**src/rtl/av_pattern_sequencer.sv**
```systemverilog
// Raster timing, pattern scheduling and audio pacing for the AV test-pattern generator.
// Outputs are registered together with the counters they describe.
module av_pattern_sequencer #(
    parameter int H_ACTIVE           = 640,
    parameter int H_FRONT            = 16,
    parameter int H_SYNC             = 96,
    parameter int H_BACK             = 48,
    parameter int V_ACTIVE           = 480,
    parameter int V_FRONT            = 10,
    parameter int V_SYNC             = 2,
    parameter int V_BACK             = 33,
    parameter bit SYNC_ACTIVE        = 1'b0,
    parameter int NUM_PATTERNS       = 4,
    parameter int FRAMES_PER_PATTERN = 120,
    parameter int AUDIO_INC          = 48,
    parameter int AUDIO_MOD          = 25175,
    localparam int H_TOTAL = H_ACTIVE + H_FRONT + H_SYNC + H_BACK,
    localparam int V_TOTAL = V_ACTIVE + V_FRONT + V_SYNC + V_BACK,
    localparam int PW      = $clog2(NUM_PATTERNS),
    localparam int HW      = $clog2(H_TOTAL),
    localparam int VW      = $clog2(V_TOTAL)
) (
    input  logic          clock,
    input  logic          reset_n,
    input  logic          enable,
    input  logic          next_pattern,
    input  logic          auto_advance,
    output logic [PW-1:0] pattern_sel,
    output logic [HW-1:0] h_count,
    output logic [VW-1:0] v_count,
    output logic          hsync,
    output logic          vsync,
    output logic          active,
    output logic          line_start,
    output logic          frame_start,
    output logic          audio_strobe
);

    localparam int FW = $clog2(FRAMES_PER_PATTERN + 1);
    localparam int AW = $clog2(AUDIO_MOD + AUDIO_INC);

    localparam logic [HW-1:0] H_LAST = HW'(H_TOTAL - 1);
    localparam logic [VW-1:0] V_LAST = VW'(V_TOTAL - 1);
    localparam logic [HW:0]   H_ACT  = (HW+1)'(H_ACTIVE);
    localparam logic [HW:0]   HS_LO  = (HW+1)'(H_ACTIVE + H_FRONT);
    localparam logic [HW:0]   HS_HI  = (HW+1)'(H_ACTIVE + H_FRONT + H_SYNC);
    localparam logic [VW:0]   V_ACT  = (VW+1)'(V_ACTIVE);
    localparam logic [VW:0]   VS_LO  = (VW+1)'(V_ACTIVE + V_FRONT);
    localparam logic [VW:0]   VS_HI  = (VW+1)'(V_ACTIVE + V_FRONT + V_SYNC);
    localparam logic [PW-1:0] P_LAST = PW'(NUM_PATTERNS - 1);
    localparam logic [FW-1:0] F_LAST = FW'(FRAMES_PER_PATTERN - 1);
    localparam logic [AW-1:0] A_INC  = AW'(AUDIO_INC);
    localparam logic [AW-1:0] A_MOD  = AW'(AUDIO_MOD);

    if (AUDIO_INC >= AUDIO_MOD) begin : g_bad_audio
        $error("AUDIO_INC must be smaller than AUDIO_MOD");
    end
    if (NUM_PATTERNS < 2) begin : g_bad_patterns
        $error("NUM_PATTERNS must be at least 2");
    end
    if (FRAMES_PER_PATTERN < 1) begin : g_bad_frames
        $error("FRAMES_PER_PATTERN must be at least 1");
    end

    logic [HW-1:0] h_q, h_d;
    logic [VW-1:0] v_q, v_d;
    logic [PW-1:0] pat_q, pat_d;
    logic [FW-1:0] frm_q, frm_d;
    logic [AW-1:0] acc_q, acc_d;
    logic [AW-1:0] acc_sum;
    logic          pend_q, pend_d;
    logic          hs_q, hs_d;
    logic          vs_q, vs_d;
    logic          act_q, act_d;
    logic          ls_q, ls_d;
    logic          fs_q, fs_d;
    logic          au_q, au_d;
    logic          req;
    logic          adv_auto;

    // Next pixel/line position and the decode of that position.
    always_comb begin
        h_d   = h_q;
        v_d   = v_q;
        ls_d  = 1'b0;
        fs_d  = 1'b0;
        act_d = act_q;
        hs_d  = hs_q;
        vs_d  = vs_q;
        if (enable) begin
            if (h_q == H_LAST) begin
                h_d = '0;
                if (v_q == V_LAST) begin
                    v_d = '0;
                end else begin
                    v_d = v_q + 1'b1;
                end
            end else begin
                h_d = h_q + 1'b1;
            end
            ls_d  = (h_d == '0);
            fs_d  = (h_d == '0) && (v_d == '0);
            act_d = ({1'b0, h_d} < H_ACT) && ({1'b0, v_d} < V_ACT);
            hs_d  = (({1'b0, h_d} >= HS_LO) && ({1'b0, h_d} < HS_HI))
                    ? SYNC_ACTIVE : ~SYNC_ACTIVE;
            vs_d  = (({1'b0, v_d} >= VS_LO) && ({1'b0, v_d} < VS_HI))
                    ? SYNC_ACTIVE : ~SYNC_ACTIVE;
        end
    end

    // Pattern selection: pending manual request and auto frame counter,
    // both resolved at the frame boundary into at most one advance.
    always_comb begin
        pat_d    = pat_q;
        frm_d    = frm_q;
        pend_d   = pend_q | next_pattern;
        req      = pend_q | next_pattern;
        adv_auto = 1'b0;
        if (enable && !auto_advance) begin
            frm_d = '0;
        end
        if (fs_d) begin
            if (auto_advance) begin
                if (frm_q == F_LAST) begin
                    adv_auto = 1'b1;
                end else begin
                    frm_d = frm_q + 1'b1;
                end
            end
            if (req || adv_auto) begin
                pat_d = (pat_q == P_LAST) ? '0 : pat_q + 1'b1;
                frm_d = '0;
            end
            pend_d = 1'b0;
        end
    end

    // Fractional-rate audio strobe from a modulo accumulator.
    always_comb begin
        acc_sum = acc_q + A_INC;
        acc_d   = acc_q;
        au_d    = 1'b0;
        if (enable) begin
            if (acc_sum >= A_MOD) begin
                acc_d = acc_sum - A_MOD;
                au_d  = 1'b1;
            end else begin
                acc_d = acc_sum;
            end
        end
    end

    // State and output registers.
    always_ff @(posedge clock or negedge reset_n) begin
        if (!reset_n) begin
            h_q    <= '0;
            v_q    <= '0;
            pat_q  <= '0;
            frm_q  <= '0;
            acc_q  <= '0;
            pend_q <= 1'b0;
            hs_q   <= ~SYNC_ACTIVE;
            vs_q   <= ~SYNC_ACTIVE;
            act_q  <= 1'b1;
            ls_q   <= 1'b0;
            fs_q   <= 1'b0;
            au_q   <= 1'b0;
        end else begin
            h_q    <= h_d;
            v_q    <= v_d;
            pat_q  <= pat_d;
            frm_q  <= frm_d;
            acc_q  <= acc_d;
            pend_q <= pend_d;
            hs_q   <= hs_d;
            vs_q   <= vs_d;
            act_q  <= act_d;
            ls_q   <= ls_d;
            fs_q   <= fs_d;
            au_q   <= au_d;
        end
    end

    assign pattern_sel  = pat_q;
    assign h_count      = h_q;
    assign v_count      = v_q;
    assign hsync        = hs_q;
    assign vsync        = vs_q;
    assign active       = act_q;
    assign line_start   = ls_q;
    assign frame_start  = fs_q;
    assign audio_strobe = au_q;

endmodule

```
**config.mk**
```make
export PLATFORM = asap7
export DESIGN_NAME = av_pattern_sequencer
export DESIGN_NICKNAME = d
export VERILOG_FILES = /design/src/rtl/av_pattern_sequencer.sv
export SDC_FILE = /design/constraint.sdc
export NUM_CORES = 1
export LEC_CHECK = 0
export BUFFER_PORTS_ARGS = -buffer_cell BUFx2_ASAP7_75t_R
export CORE_MARGIN = 2
export CORE_UTILIZATION = 65
export CORNER = BC
export DETAILED_ROUTE_END_ITERATION = 16
export PLACE_DENSITY = 0.89
export SLEW_MARGIN = 20
export SYNTH_ARGS = -nofsm -noshare
export SYNTH_HDL_FRONTEND = slang
export SYNTH_SLANG_ARGS = --single-unit
```
**constraint.sdc**
```tcl
# times in ps, capacitances in fF
create_clock -name clock -period 590 [get_ports clock]
set_clock_uncertainty 5 [all_clocks]
set_input_delay 88.5 -clock clock [delete_from_list [all_inputs] [get_ports clock]]
set_output_delay 88.5 -clock clock [all_outputs]
set_load 2 [all_outputs]
```
== Word-level counts from Yosys, hierarchy flattened ==
Cells that the tools add are included.
Widths: inputs -> output; s select.
Cells by class
  reduce and logical (&&, ||, !) cells: 10
  bitwise gates (word level): 1
  $lt $le $gt $ge: 7
  muxes and demuxes: 22
  equality and inequality tests: 4
  add/subtract/negate cells: 6
Operator list (number)
  $mux 10: 5
  $mux 7: 5
  $add 10x1->10 const B: 2
  $eq 10x10->1 const B: 2
  $logic_not 10->1: 2
  $lt 10x10->1 const B: 2
  $lt 10x9->1 const B: 2
  $add 15x6->15 const B: 1
  $ge 15x15->1 const B: 1
  $mux 15: 1
  $sub 15x15->15 const B: 1
  $ge 10x10->1 const B: 1
  $ge 10x9->1 const B: 1
  $mux 1: 10
  $add 7x1->7 const B: 1
  $eq 7x7->1 const B: 1
  $logic_and 1x1->1: 5
  $add 2x1->2 const B: 1
  $eq 2x2->1 const B: 1
  $mux 2: 1
  $reduce_and 2->1: 1
  $logic_not 1->1: 1
  $logic_or 1x1->1: 1
  $or 1x1->1: 1
Word-level totals
  bits in registers: 51
  input bits: 5
  word-level logic and storage cells: 62

== Logic depth before layout (Yosys ltp) ==
Gate-level depths: netlist of run 1.
  depth in word-level cells: 11
  gate-level depth with buffers: 9
  depth with buffers taken out: 7

== Worst setup path before layout of run 1 ==
No wires, ideal clock.
  path type: flip-flop to flip-flop
  start: reg h_q[4] (netlist: h_count[4])
  end: reg pat_q[1] (netlist: pattern_sel[1])
  setup slack: 301.8 ps
  data arrival time: 268.5 ps
  stages on the path, launching flop included: 9
  buffers on the path: 1
  cell sequence: DFFASRHQNx1 > OR5x1 > BUFx3 > OA31x2 > OA211x2 > OR5x1 > AOI21x1 > AND4x1 > XNOR2x2
Between the ends
  word-level cells in the longest chain between the ends: 7
RTL lines
  start: declaration: line 65  | logic [HW-1:0] h_q, h_d;
  start signal: assignment: line 156  | h_q <= '0;
  start signal: assignment: line 169  | h_q <= h_d;
  $add 10x1->10 / $eq 10x10->1 (equally long branches): line 99, 91
  $mux 10: line 91  | if (h_q == H_LAST) begin
  $mux 10: line 90  | if (enable) begin
  $logic_not 10->1: line 102  | fs_d = (h_d == '0) && (v_d == '0);
  $logic_and 1x1->1 (*): line 102
  $mux 1 (*): line 90
  $reduce_and 2->1 (no source line) (*)
  end signal: assignment: line 171  | pat_q <= pat_d;
  end: declaration: line 67  | logic [PW-1:0] pat_q, pat_d;
Mark *: on every way between the ends. The rest lies on a longest branch, timed or not. The select of a mux whose other input is x is not followed.
A chain may end at the register's enable or synchronous reset.

== Worst setup path after layout of run 1 ==
Same ends and word-level chain as after synthesis.

==> results of run 1 <==
## state kept, by name, indices dropped and copies added (netlist names)
register,flops
acc_q,15
h_count,10
v_count,10
frm_q,7
pattern_sel,2
active,1
audio_strobe,1
frame_start,1
hsync,1
line_start,1
pend_q,1
vsync,1
## kinds of logic after synthesis
| family | count (synthesis) |
|---|---|
| xor gates and xnor gates | 25 |
| AOI/OAI and AO/OA | 93 |
| DFF | 51 |
| buffers and inverters | 68 |
| other | 1 |
| and+or+nand+nor | 136 |
## cells in the final DEF, fill, tap and decap left out, drive strengths merged, types with 2 or more instances in the layout
cell type,count
AND2,12
AND3,13
AND4,10
AND5,3
AO21,23
AO211,2
AO221,2
AO32,2
AOI21,4
AOI211,3
BUF,40
DFFASRHQN,51
INV,47
NAND2,14
NAND3,2
NOR2,21
NOR3,2
OA21,25
OA211,8
OA22,4
OA31,2
OAI21,17
OR2,18
OR3,21
OR4,13
OR5,7
TIEHI,51
XNOR2,22
XOR2,3
## area by class of cell
cell class	instances	area share (%)
Timing Repair Buffer	32	4.16
Tap cell	64	3.33
Tie cell	51	3.98
Multi-Input combinational cell	254	49.0
Inverter	47	3.67
Clock buffer	8	1.40
Sequential cell	51	34.5
## power groups by stage
stage	registers, uW	logic (uW)	clock network, uW
floorplan	194	209	0
global placement	216	212	0
detailed placement	217	215	0
CTS	213	215	69.5
global route	218	225	73.4
finish	214	215	69.2
## per-stage QoR
stage / hold WS (ps) / worst slack, ps
after CTS: 36.6 / 245
final: 36.5 / 243
after global placement: 34.6 / 210
after floorplan: 33.2 / 302
after global routing: 36.9 / 233
after detailed placement: 35.4 / 204
## worst reg2reg max path, stage by stage (launching register included)
cell and delay (ps):
DFFASRHQNx1 63, OR5x1 71, OR4x2 56, NOR3x1 25
XNOR2x2 29, AND5x1 34, AND4x1 30, XNOR2x2 24
## worst paths after layout
check,end,from,cells after the start
setup / recovery,pattern_sel[1],h_count[4],7
min in group asynchronous,acc_q[11],reset_n,1
hold reg to reg,pattern_sel[0],pattern_sel[0],1
setup reg to reg,pattern_sel[1],h_count[4],7
hold / removal,pattern_sel[0],pattern_sel[0],1
max in group asynchronous,hsync,reset_n,1
## routing by layer
metal / track usage [%] / wire (um) / vias to the layer above / part of all wire, %
M7: 0 / 0 / - / 0
M6: 0 / 0 / 0 / 0
M5: 1.19 / 15 / 0 / 1.6
M4: 2.59 / 117 / 22 / 13
M3: 13.6 / 465 / 233 / 51
M2: 15.6 / 319 / 1958 / 35
M1: - / - / 1372 / -
==> results.md, run 1 <==
* Crit path capture type: flop
* CP Buf/Inv Count at 0
* TritonCTS clock tree: built
* RSZ-0062 raised after global routing: no
* Max Cap Violations at 0
* Area of the die at 164 um2
* Die H at 12.8 um
* Simple-Gate Fraction of Synth Area at 25.4%
* Final worst-path cycle share at 58.9%
* Slew margin rel. at 45.7%
* Mapped cell area at 50.4 um2
* Slowest cell delay on critical path at roughly 70 ps
* Post-route setup TNS at 0 ps
* Flop2flop setup slack at 243 ps
* Leakage power at 0.0303 uW
* Residual DRC count at 0
* Crit start category: flop
* Reg clk slew, reported paths at around 33 ps
* Sequential cell area at 19.3 um2
* Initial Utilization at 66.7%
* Ys Warns at 1
* N_diodes at 0
* PortBufs at 32
* Final non-filler cell area at 56.1 um2
* Power Density at 8890 mW/mm2
* Critical path class: flop to flop
* Post-DP Area at ~55 um2
* TritonCTS Buffers at 5
* Synth top cells by count: 51 x DFFASRHQNx1, 47 x INVx1, 25 x OA21x2
* H-tree depth at 2
* Ys flop type: DFFASRHQNx1
* Clock Sinks at slightly above 50
* Largest family of logic cells by synthesized area: simple AND/OR/NAND/NOR gates
* Area leader, netlist: DFFASRHQNx1
* Slowest CP cell: OR5x1
* Share of cells above drive strength 1 at between 30% and 40%
* Vias per cell at approximately 7.1
* Hpwl dp at 684 um
* Worst VDD drop at 0.00222 V
* Count leader, synth: DFFASRHQNx1
* Fill count at 390
* Synth Area per Inst at 0.135 um2
* GRT Total Usage at 6.79%
* Core area at 75.6 um2
* Cell variety after synth at 32
* Clock latency on the worst-skew pair at 42 ps
* Slew Limit Fails at 0
* Final cell count without fillers at 507
* GPL Wtd Cong at 0.576
* ANT nets after route at 0
* Mapped Cells at roughly 370
* CP delay by family, top: simple AND/OR/NAND/NOR gates
* Top post-synthesis cells by area: DFFASRHQNx1 38%, XNOR2x2 7.0%, OA21x2 5.1%
* Pre-antenna DRT Iters at 3
* Total gr overflow at 0
* Die X-Extent at 12.8 um
* Adder-cell area share of the yosys netlist at 0%
* CP required at roughly 620 ps
* CTS root buf: BUFx2
* Inst Count DP at about 500
* Hold WC Path Type: flop to flop
* Area Growth Syn to Fin at 11.2%
* Tot Pwr at roughly 500 uW
* I/O pin total at 33
* Crit path arrival time at 373 ps
* CP max FO at 13
* Share of power burned in registers at 42.9%
* Switching fraction of total power at 39.0%
* #FFs+latches synth at 51
* Async S/R FF share, synth at between 90% and 100%
* Crit-path cells: OR5x1 > OR4x2 > NOR3x1 > XNOR2x2 > AND5x1 > AND4x1 > XNOR2x2
* Routed length per instance at approximately 1.8 um
* Fin util at 74.2%
* Hold Fails Final Rpt at 0
* Post-CTS Setup Bufs at 0
* Largest net degree at the start of global routing at 52
* Multi-input gate area at 27.5 um2
* Row count at 32
* DR vias at 3585
* Worst-Margin Slew at between 150 and 200 ps
* Longest Clk Path Bufs at 2
* # setup viols final at 0
* Clock share of power at 13.9%
* Cell Int Power at 304 uW
* Drt initial violations at 146
* Fmax at between 2000 and 3000 MHz
* Cell repeated most along the worst path: XNOR2x2
* Net switching power at 195 uW
* Cts hold-fix bufs at 0
* Global-route wire length before repair at 1520 um
* Nets at 447
* Compound-Gate Fraction of Synth Area at 21.1%
* Status: finished clean
* Top-area cell type share of the netlist area at 38.3%
* Sequential share of the synthesized area at a little under two fifths
* Final wirelength at 917 um
* Comb pwr share at 43.2%
* Xor/xnor share of the synthesized area at 7.95%
* CTS resizes at 0
* Number of global-route vias before repair at about 3200
* Tmin final at around 350 ps
Power figures use the tool's default switching activity.
==> run 2: changes to the inputs <==
--- a/config.mk
+++ b/config.mk
@@ -7,10 +7,10 @@
 export LEC_CHECK = 0
 export BUFFER_PORTS_ARGS = -buffer_cell BUFx2_ASAP7_75t_R
 export CORE_MARGIN = 2
-export CORE_UTILIZATION = 65
+export CORE_UTILIZATION = 55
 export CORNER = BC
 export DETAILED_ROUTE_END_ITERATION = 16
-export PLACE_DENSITY = 0.89
+export PLACE_DENSITY = 0.81
 export SLEW_MARGIN = 20
 export SYNTH_ARGS = -nofsm -noshare
 export SYNTH_HDL_FRONTEND = slang
==> constraint.sdc (replaced) <==
# times in ps, capacitances in fF
create_clock -name clock -period 310 [get_ports clock]
set_clock_uncertainty 5 [all_clocks]
set_input_delay 46.5 -clock clock [delete_from_list [all_inputs] [get_ports clock]]
set_output_delay 46.5 -clock clock [all_outputs]
set_load 2 [all_outputs]
==> results.md, run 2 (synthesis results as in run 1) <==
* Nets at 462 (+3.4%)
* CTS resizes at 0 (unchanged)
* Final worst-path cycle share at 97.5% (+39 points)
* Worst-Margin Slew at 123 ps (-51.1 ps)
* Number of global-route vias before repair at 3340 (+3.4%)
* Core area at 87.2 um2 (+15%)
* TritonCTS clock tree: built
* Power Density at 16900 mW/mm2 (+90%)
* Die X-Extent at 13.6 um (+6.0%)
* Clock Sinks at 51 (unchanged)
* Max Cap Violations at 0 (unchanged)
* Slew Limit Fails at 0 (unchanged)
* DR vias at 3665 (+2.2%)
* I/O pin total at 33 (unchanged)
* Drt initial violations at 90 (-38%)
* ANT nets after route at 0 (unchanged)
* CP required at 336 ps (-280 ps)
* Longest Clk Path Bufs at 2 (unchanged)
* CTS root buf: BUFx2
* Clock latency on the worst-skew pair at 42 ps (about the same)
* Die H at 13.6 um (+6.0%)
* Fmax at 3310 MHz (+15%)
* Post-CTS Setup Bufs at 0 (unchanged)
* Row count at 34 (+6.3%)
* Hold WC Path Type: primary input to asynchronous set/reset pin
* Largest net degree at the start of global routing at 41 (-21%)
* # setup viols final at 0 (unchanged)
* Tmin final at 302 ps (-45.1 ps)
* GRT Total Usage at 6.31% (-0.48 points)
* H-tree depth at 2 (unchanged)
* Area of the die at 184 um2 (+12%)
* Pre-antenna DRT Iters at 5 (+2)
* Largest Register: acc_q
* Residual DRC count at 0 (unchanged)
* TritonCTS Buffers at 5 (unchanged)
* Cts hold-fix bufs at 0 (unchanged)
* Post-route setup TNS at 0 ps (unchanged)
* Routed length per instance at 1.79 um (-0.98%)
* Leakage power at 0.0316 uW (+4.3%)
* Final cell count without fillers at 526 (+3.7%)
* Crit path arrival time at 328 ps (-45 ps)
* Commonest cells after routing, fill and taps aside: 51 x DFFASRHQNx1, 51 x TIEHIx1, 47 x INVx1
* Total gr overflow at 0 (unchanged)
* Crit path capture type: flop
* Crit start category: flop
* Slew margin rel. at 61.6% (+16 points)
* Flop2flop setup slack at 8 ps (-235 ps)
* Initial Utilization at 57.8% (-8.9 points)
* Hold Fails Final Rpt at 0 (unchanged)
* Status: finished clean
* Max FFs per register at 15 (unchanged)
* Hpwl dp at 720 um (+5.2%)
* Final wirelength at 942 um (+2.7%)
* Share of cells above drive strength 1 at 33.2% (+2.3 points)
* Critical path class: flop to flop
* PortBufs at 32 (unchanged)
* Pre-CTS setup slack at 15.1 ps (-189 ps)
* GPL Wtd Cong at 0.568 (-1.2%)
* Worst VDD drop at 0.00413 V (+86%)
* Final Worst Setup Slack at 7.80 ps (-235 ps)
* N_diodes at 0 (unchanged)
* Area Growth Syn to Fin at 14.0%
* RSZ-0062 raised after global routing: no
* Multi-input gate area at 27.5 um2 (unchanged)
* Inst Count DP at 518 (+3.8%)
* Global-route wire length before repair at 1570 um (+3.4%)
* Fill count at 469 (+20%)
* Vias per cell at 6.97 (-1.5%)
* Sequential cell area at 19.3 um2 (unchanged)
* Reg clk slew, reported paths at 34 ps (about the same)
* CP max FO at 12 (-1)
## run 2: cell count changes in the layout (fill, tap and decap cells not counted)
cell	previous run	this run
BUFx3	0	15
## run 2: power by group
part	leakage [uW]	internal, uW	switching [uW]	total, uW
Combinational	0.0251	239	209	448
Clock	0.000565	55.3	77.5	133
Sequential	0.00595	302	87.8	390
## run 2: path summary, 6_finish.rpt
kind / start / cells past startpoint / to
max: h_count[2] / 8 / pattern_sel[1]
min: reset_n / 1 / pattern_sel[1]
max reg2reg: h_count[2] / 8 / pattern_sel[1]
min reg2reg: pattern_sel[0] / 1 / pattern_sel[0]
max in group asynchronous: reset_n / 2 / acc_q[4]
min in group clock: next_pattern / 4 / pend_q
## run 2: cell type report
cell class	count	area share (%)
clock buffers	8	1.37
tie cells	51	3.88
well taps	68	3.45
inverters	47	3.58
flip-flops and latches	51	33.6
repair buffers	47	6.34
multi-input cells	254	47.8
## run 2: layer usage
metal	part of all wire [%]	track usage (%)	wire length, um	vias up
M1	-	-	-	1402
M6	0	0	0	0
M5	1.3	0.957	12	0
M4	11	2.15	100	20
M3	51	12.7	476	196
M7	0	0	0	-
M2	37	14.8	352	2047
## run 2: metrics by stage
step	utilization, %	instance area [um2]	hold WS (ps)	power [uW]
2_1_floorplan	-	52.6	15.7	767
3_3_place_gp	65.0	56.7	34.9	839
3_5_place_dp	65.0	56.7	34.6	845
4_1_cts	65.9	57.5	14.6	973
5_1_grt	65.9	57.5	15.4	1010
6_report	65.9	57.5	12.4	971
## run 2: worst max-delay path, stage by stage, from the launching register on
cell         delay (ps)
DFFASRHQNx1          54
OR5x1                36
BUFx3                25
OR4x1                28
OA211x2              32
OR5x1                38
AOI21x1              18
AND4x1               30
XNOR2x2              23
==> run 3: changes to the inputs <==
==> constraint.sdc (replaced) <==
# times in ps, capacitances in fF
create_clock -name clock -period 310 [get_ports clock]
set_clock_uncertainty 5 [all_clocks]
set_input_delay 31 -clock clock [delete_from_list [all_inputs] [get_ports clock]]
set_output_delay 31 -clock clock [all_outputs]
set_load 2 [all_outputs]
==> results.md, run 3 (synthesis results as in run 1) <==
* Status: finished clean
* Share of cells above drive strength 1 at 32.9% (-0.29 points)
* Initial Utilization at 57.8% (unchanged)
* M2 global-route usage at 14.9% (+0.095 points)
* Max FFs per register at 15 (unchanged)
* Drt initial violations at 101 (+12%)
* Pre-CTS setup slack at 17.6 ps (+2.48 ps)
* Hold WC Path Type: primary input to asynchronous set/reset pin
* Reg-to-Reg Start: h_count[2]
* Comb pwr share at 46.2% (about the same)
* Die X-Extent at 13.6 um (unchanged)
* I/O pin total at 33 (unchanged)
* Final Worst Setup Slack at 12.3 ps (+4.53 ps)
* Area Growth Syn to Fin at 13.9% (about the same)
* Post-route setup TNS at 0 ps (unchanged)
* Worst-Margin Slew at 131 ps (+8.26 ps)
* TritonCTS clock tree: built
* N_diodes at 0 (unchanged)
* Slew margin rel. at 59.1% (-2.6 points)
* CP required at 336 ps (about the same)
* Final cell count without fillers at 524 (-0.38%)
* Routed length per instance at 1.79 um (about the same)
* Residual DRC count at 0 (unchanged)
* Share of power burned in registers at 40.0% (-0.2 points)
* Clock Sinks at 51 (unchanged)
* Final wirelength at 938 um (-0.42%)
* Post-CTS Setup Bufs at 0 (unchanged)
* R2r worst-path depth at 8 (unchanged)
* TritonCTS Buffers at 5 (unchanged)
* ANT nets after route at 0 (unchanged)
* CTS root buf: BUFx2
* Crit start category: flop
* Longest Clk Path Bufs at 2 (unchanged)
* Final worst-path cycle share at 96.0% (-1.5 points)
* # setup viols final at 0 (unchanged)
* Die H at 13.6 um (unchanged)
* CP max FO at 12 (unchanged)
* Total gr overflow at 0 (unchanged)
* M3 usage at 12.4% (-0.35 points)
* Fill count at 460 (-1.9%)
* CTS resizes at 0 (unchanged)
* RSZ-0062 raised after global routing: no
* Tmin final at 298 ps (-4.53 ps)
* Crit Reg-Reg Endpoint: pattern_sel[1]
* Largest net degree at the start of global routing at 41 (unchanged)
* Hpwl dp at 719 um (-0.18%)
* Cts hold-fix bufs at 0 (unchanged)
* Max Cap Violations at 0 (unchanged)
* DR vias at 3696 (+0.85%)
* Switching fraction of total power at 38.3% (-0.26 points)
* Nets at 461 (-0.22%)
* M4 GRT Util at 2.11% (-0.043 points)
* Pre-antenna DRT Iters at 4 (-1)
* Number of global-route vias before repair at 3235 (-3.1%)
* Largest Register: acc_q
* Clock latency on the worst-skew pair at 43 ps (about the same)
* Worst VDD drop at 0.00424 V (+2.6%)
* Flop2flop setup slack at 12 ps (+5 ps)
* PortBufs at 32 (unchanged)
* Power Density at 16900 mW/mm2 (+0.38%)
* Fmax at 3360 MHz (+1.5%)
* GRT Total Usage at 6.25% (-0.063 points)
* Crit path capture type: flop
* Vias per cell at 7.05 (+1.2%)
* Core area at 87.2 um2 (unchanged)
* Commonest cells after routing, fill and taps aside: 51 x DFFASRHQNx1, 51 x TIEHIx1, 47 x INVx1
* Crit path arrival time at 324 ps (-4 ps)
* Inst Count DP at 517 (-0.19%)
* Busiest grt layer: M2
* Critical path class: flop to flop
* Leakage power at 0.0317 uW (+0.23%)
* Clock share of power at 13.8% (about the same)
* Global-route wire length before repair at 1550 um (-1.3%)
* Multi-input gate area at 27.5 um2 (unchanged)
* Slew Limit Fails at 0 (unchanged)
* Row count at 34 (unchanged)
* Area of the die at 184 um2 (unchanged)
* H-tree depth at 2 (unchanged)
* Reg clk slew, reported paths at 34 ps (about the same)
* GPL Wtd Cong at 0.571 (+0.37%)
* Sequential cell area at 19.3 um2 (unchanged)
* Net switching power at 373 uW (-0.39%)
* Hold Fails Final Rpt at 0 (unchanged)
* Cell Int Power at 601 uW (+0.73%)
==> run 3: changes by cell type in the layout (fill, tap and decap cells not counted), sizes merged <==
cell  delta
BUF      -2
==> run 3: power groups by stage <==
stage / logic, uW / registers, uW / clock network [uW]
floorplan: 397 / 370 / 0
global placement: 446 / 395 / 0
detailed placement: 450 / 396 / 0
CTS: 451 / 390 / 137
global route: 471 / 395 / 142
finish: 450 / 389 / 134
==> run 3: critical path, cell delays in order, from the launching register on <==
cell and delay (ps):
DFFASRHQNx1 54, OR5x1 38, BUFx6f 21, OR4x1 26, OA211x2 32, OR5x1 38
AOI21x1 18, AND4x1 30, XNOR2x2 23
==> run 3: how the worst max path moves through the flow <==
stage / startpoint / endpoint / slack [ps]
detailed placement: h_count[2] / pattern_sel[1] / 18
floorplan: h_count[4] / pattern_sel[1] / 22
finish: h_count[2] / pattern_sel[1] / 12
global placement: h_count[2] / pattern_sel[1] / 23
global route: h_count[2] / pattern_sel[1] / 4
CTS: h_count[2] / pattern_sel[1] / 12
==> run 3: routing by layer <==
layer	routed length (um)	part of all wire, %
M5	11	1.2
M6	0	0
M3	467	50
M4	112	12
M7	0	0
M2	347	37
==> run 3: stage by stage <==
step           hold WS, ps  utilization, %  total power, uW  instance area, um2
2_1_floorplan        0.208               -              767                52.6
3_3_place_gp          35.0            65.0              840                56.7
3_5_place_dp          34.9            65.0              846                56.7
4_1_cts               4.58            65.9              977                57.5
5_1_grt               3.47            65.9             1010                57.5
6_report             0.584            65.9              974                57.5
==> run 3: layout make-up <==
type,count,share of cell area [%]
clock buffer,7,1.34
tap,68,3.45
timing repair buffer,46,6.29
multi-input combinational,254,47.8
inverter,47,3.58
tie,51,3.88
sequential,51,33.6
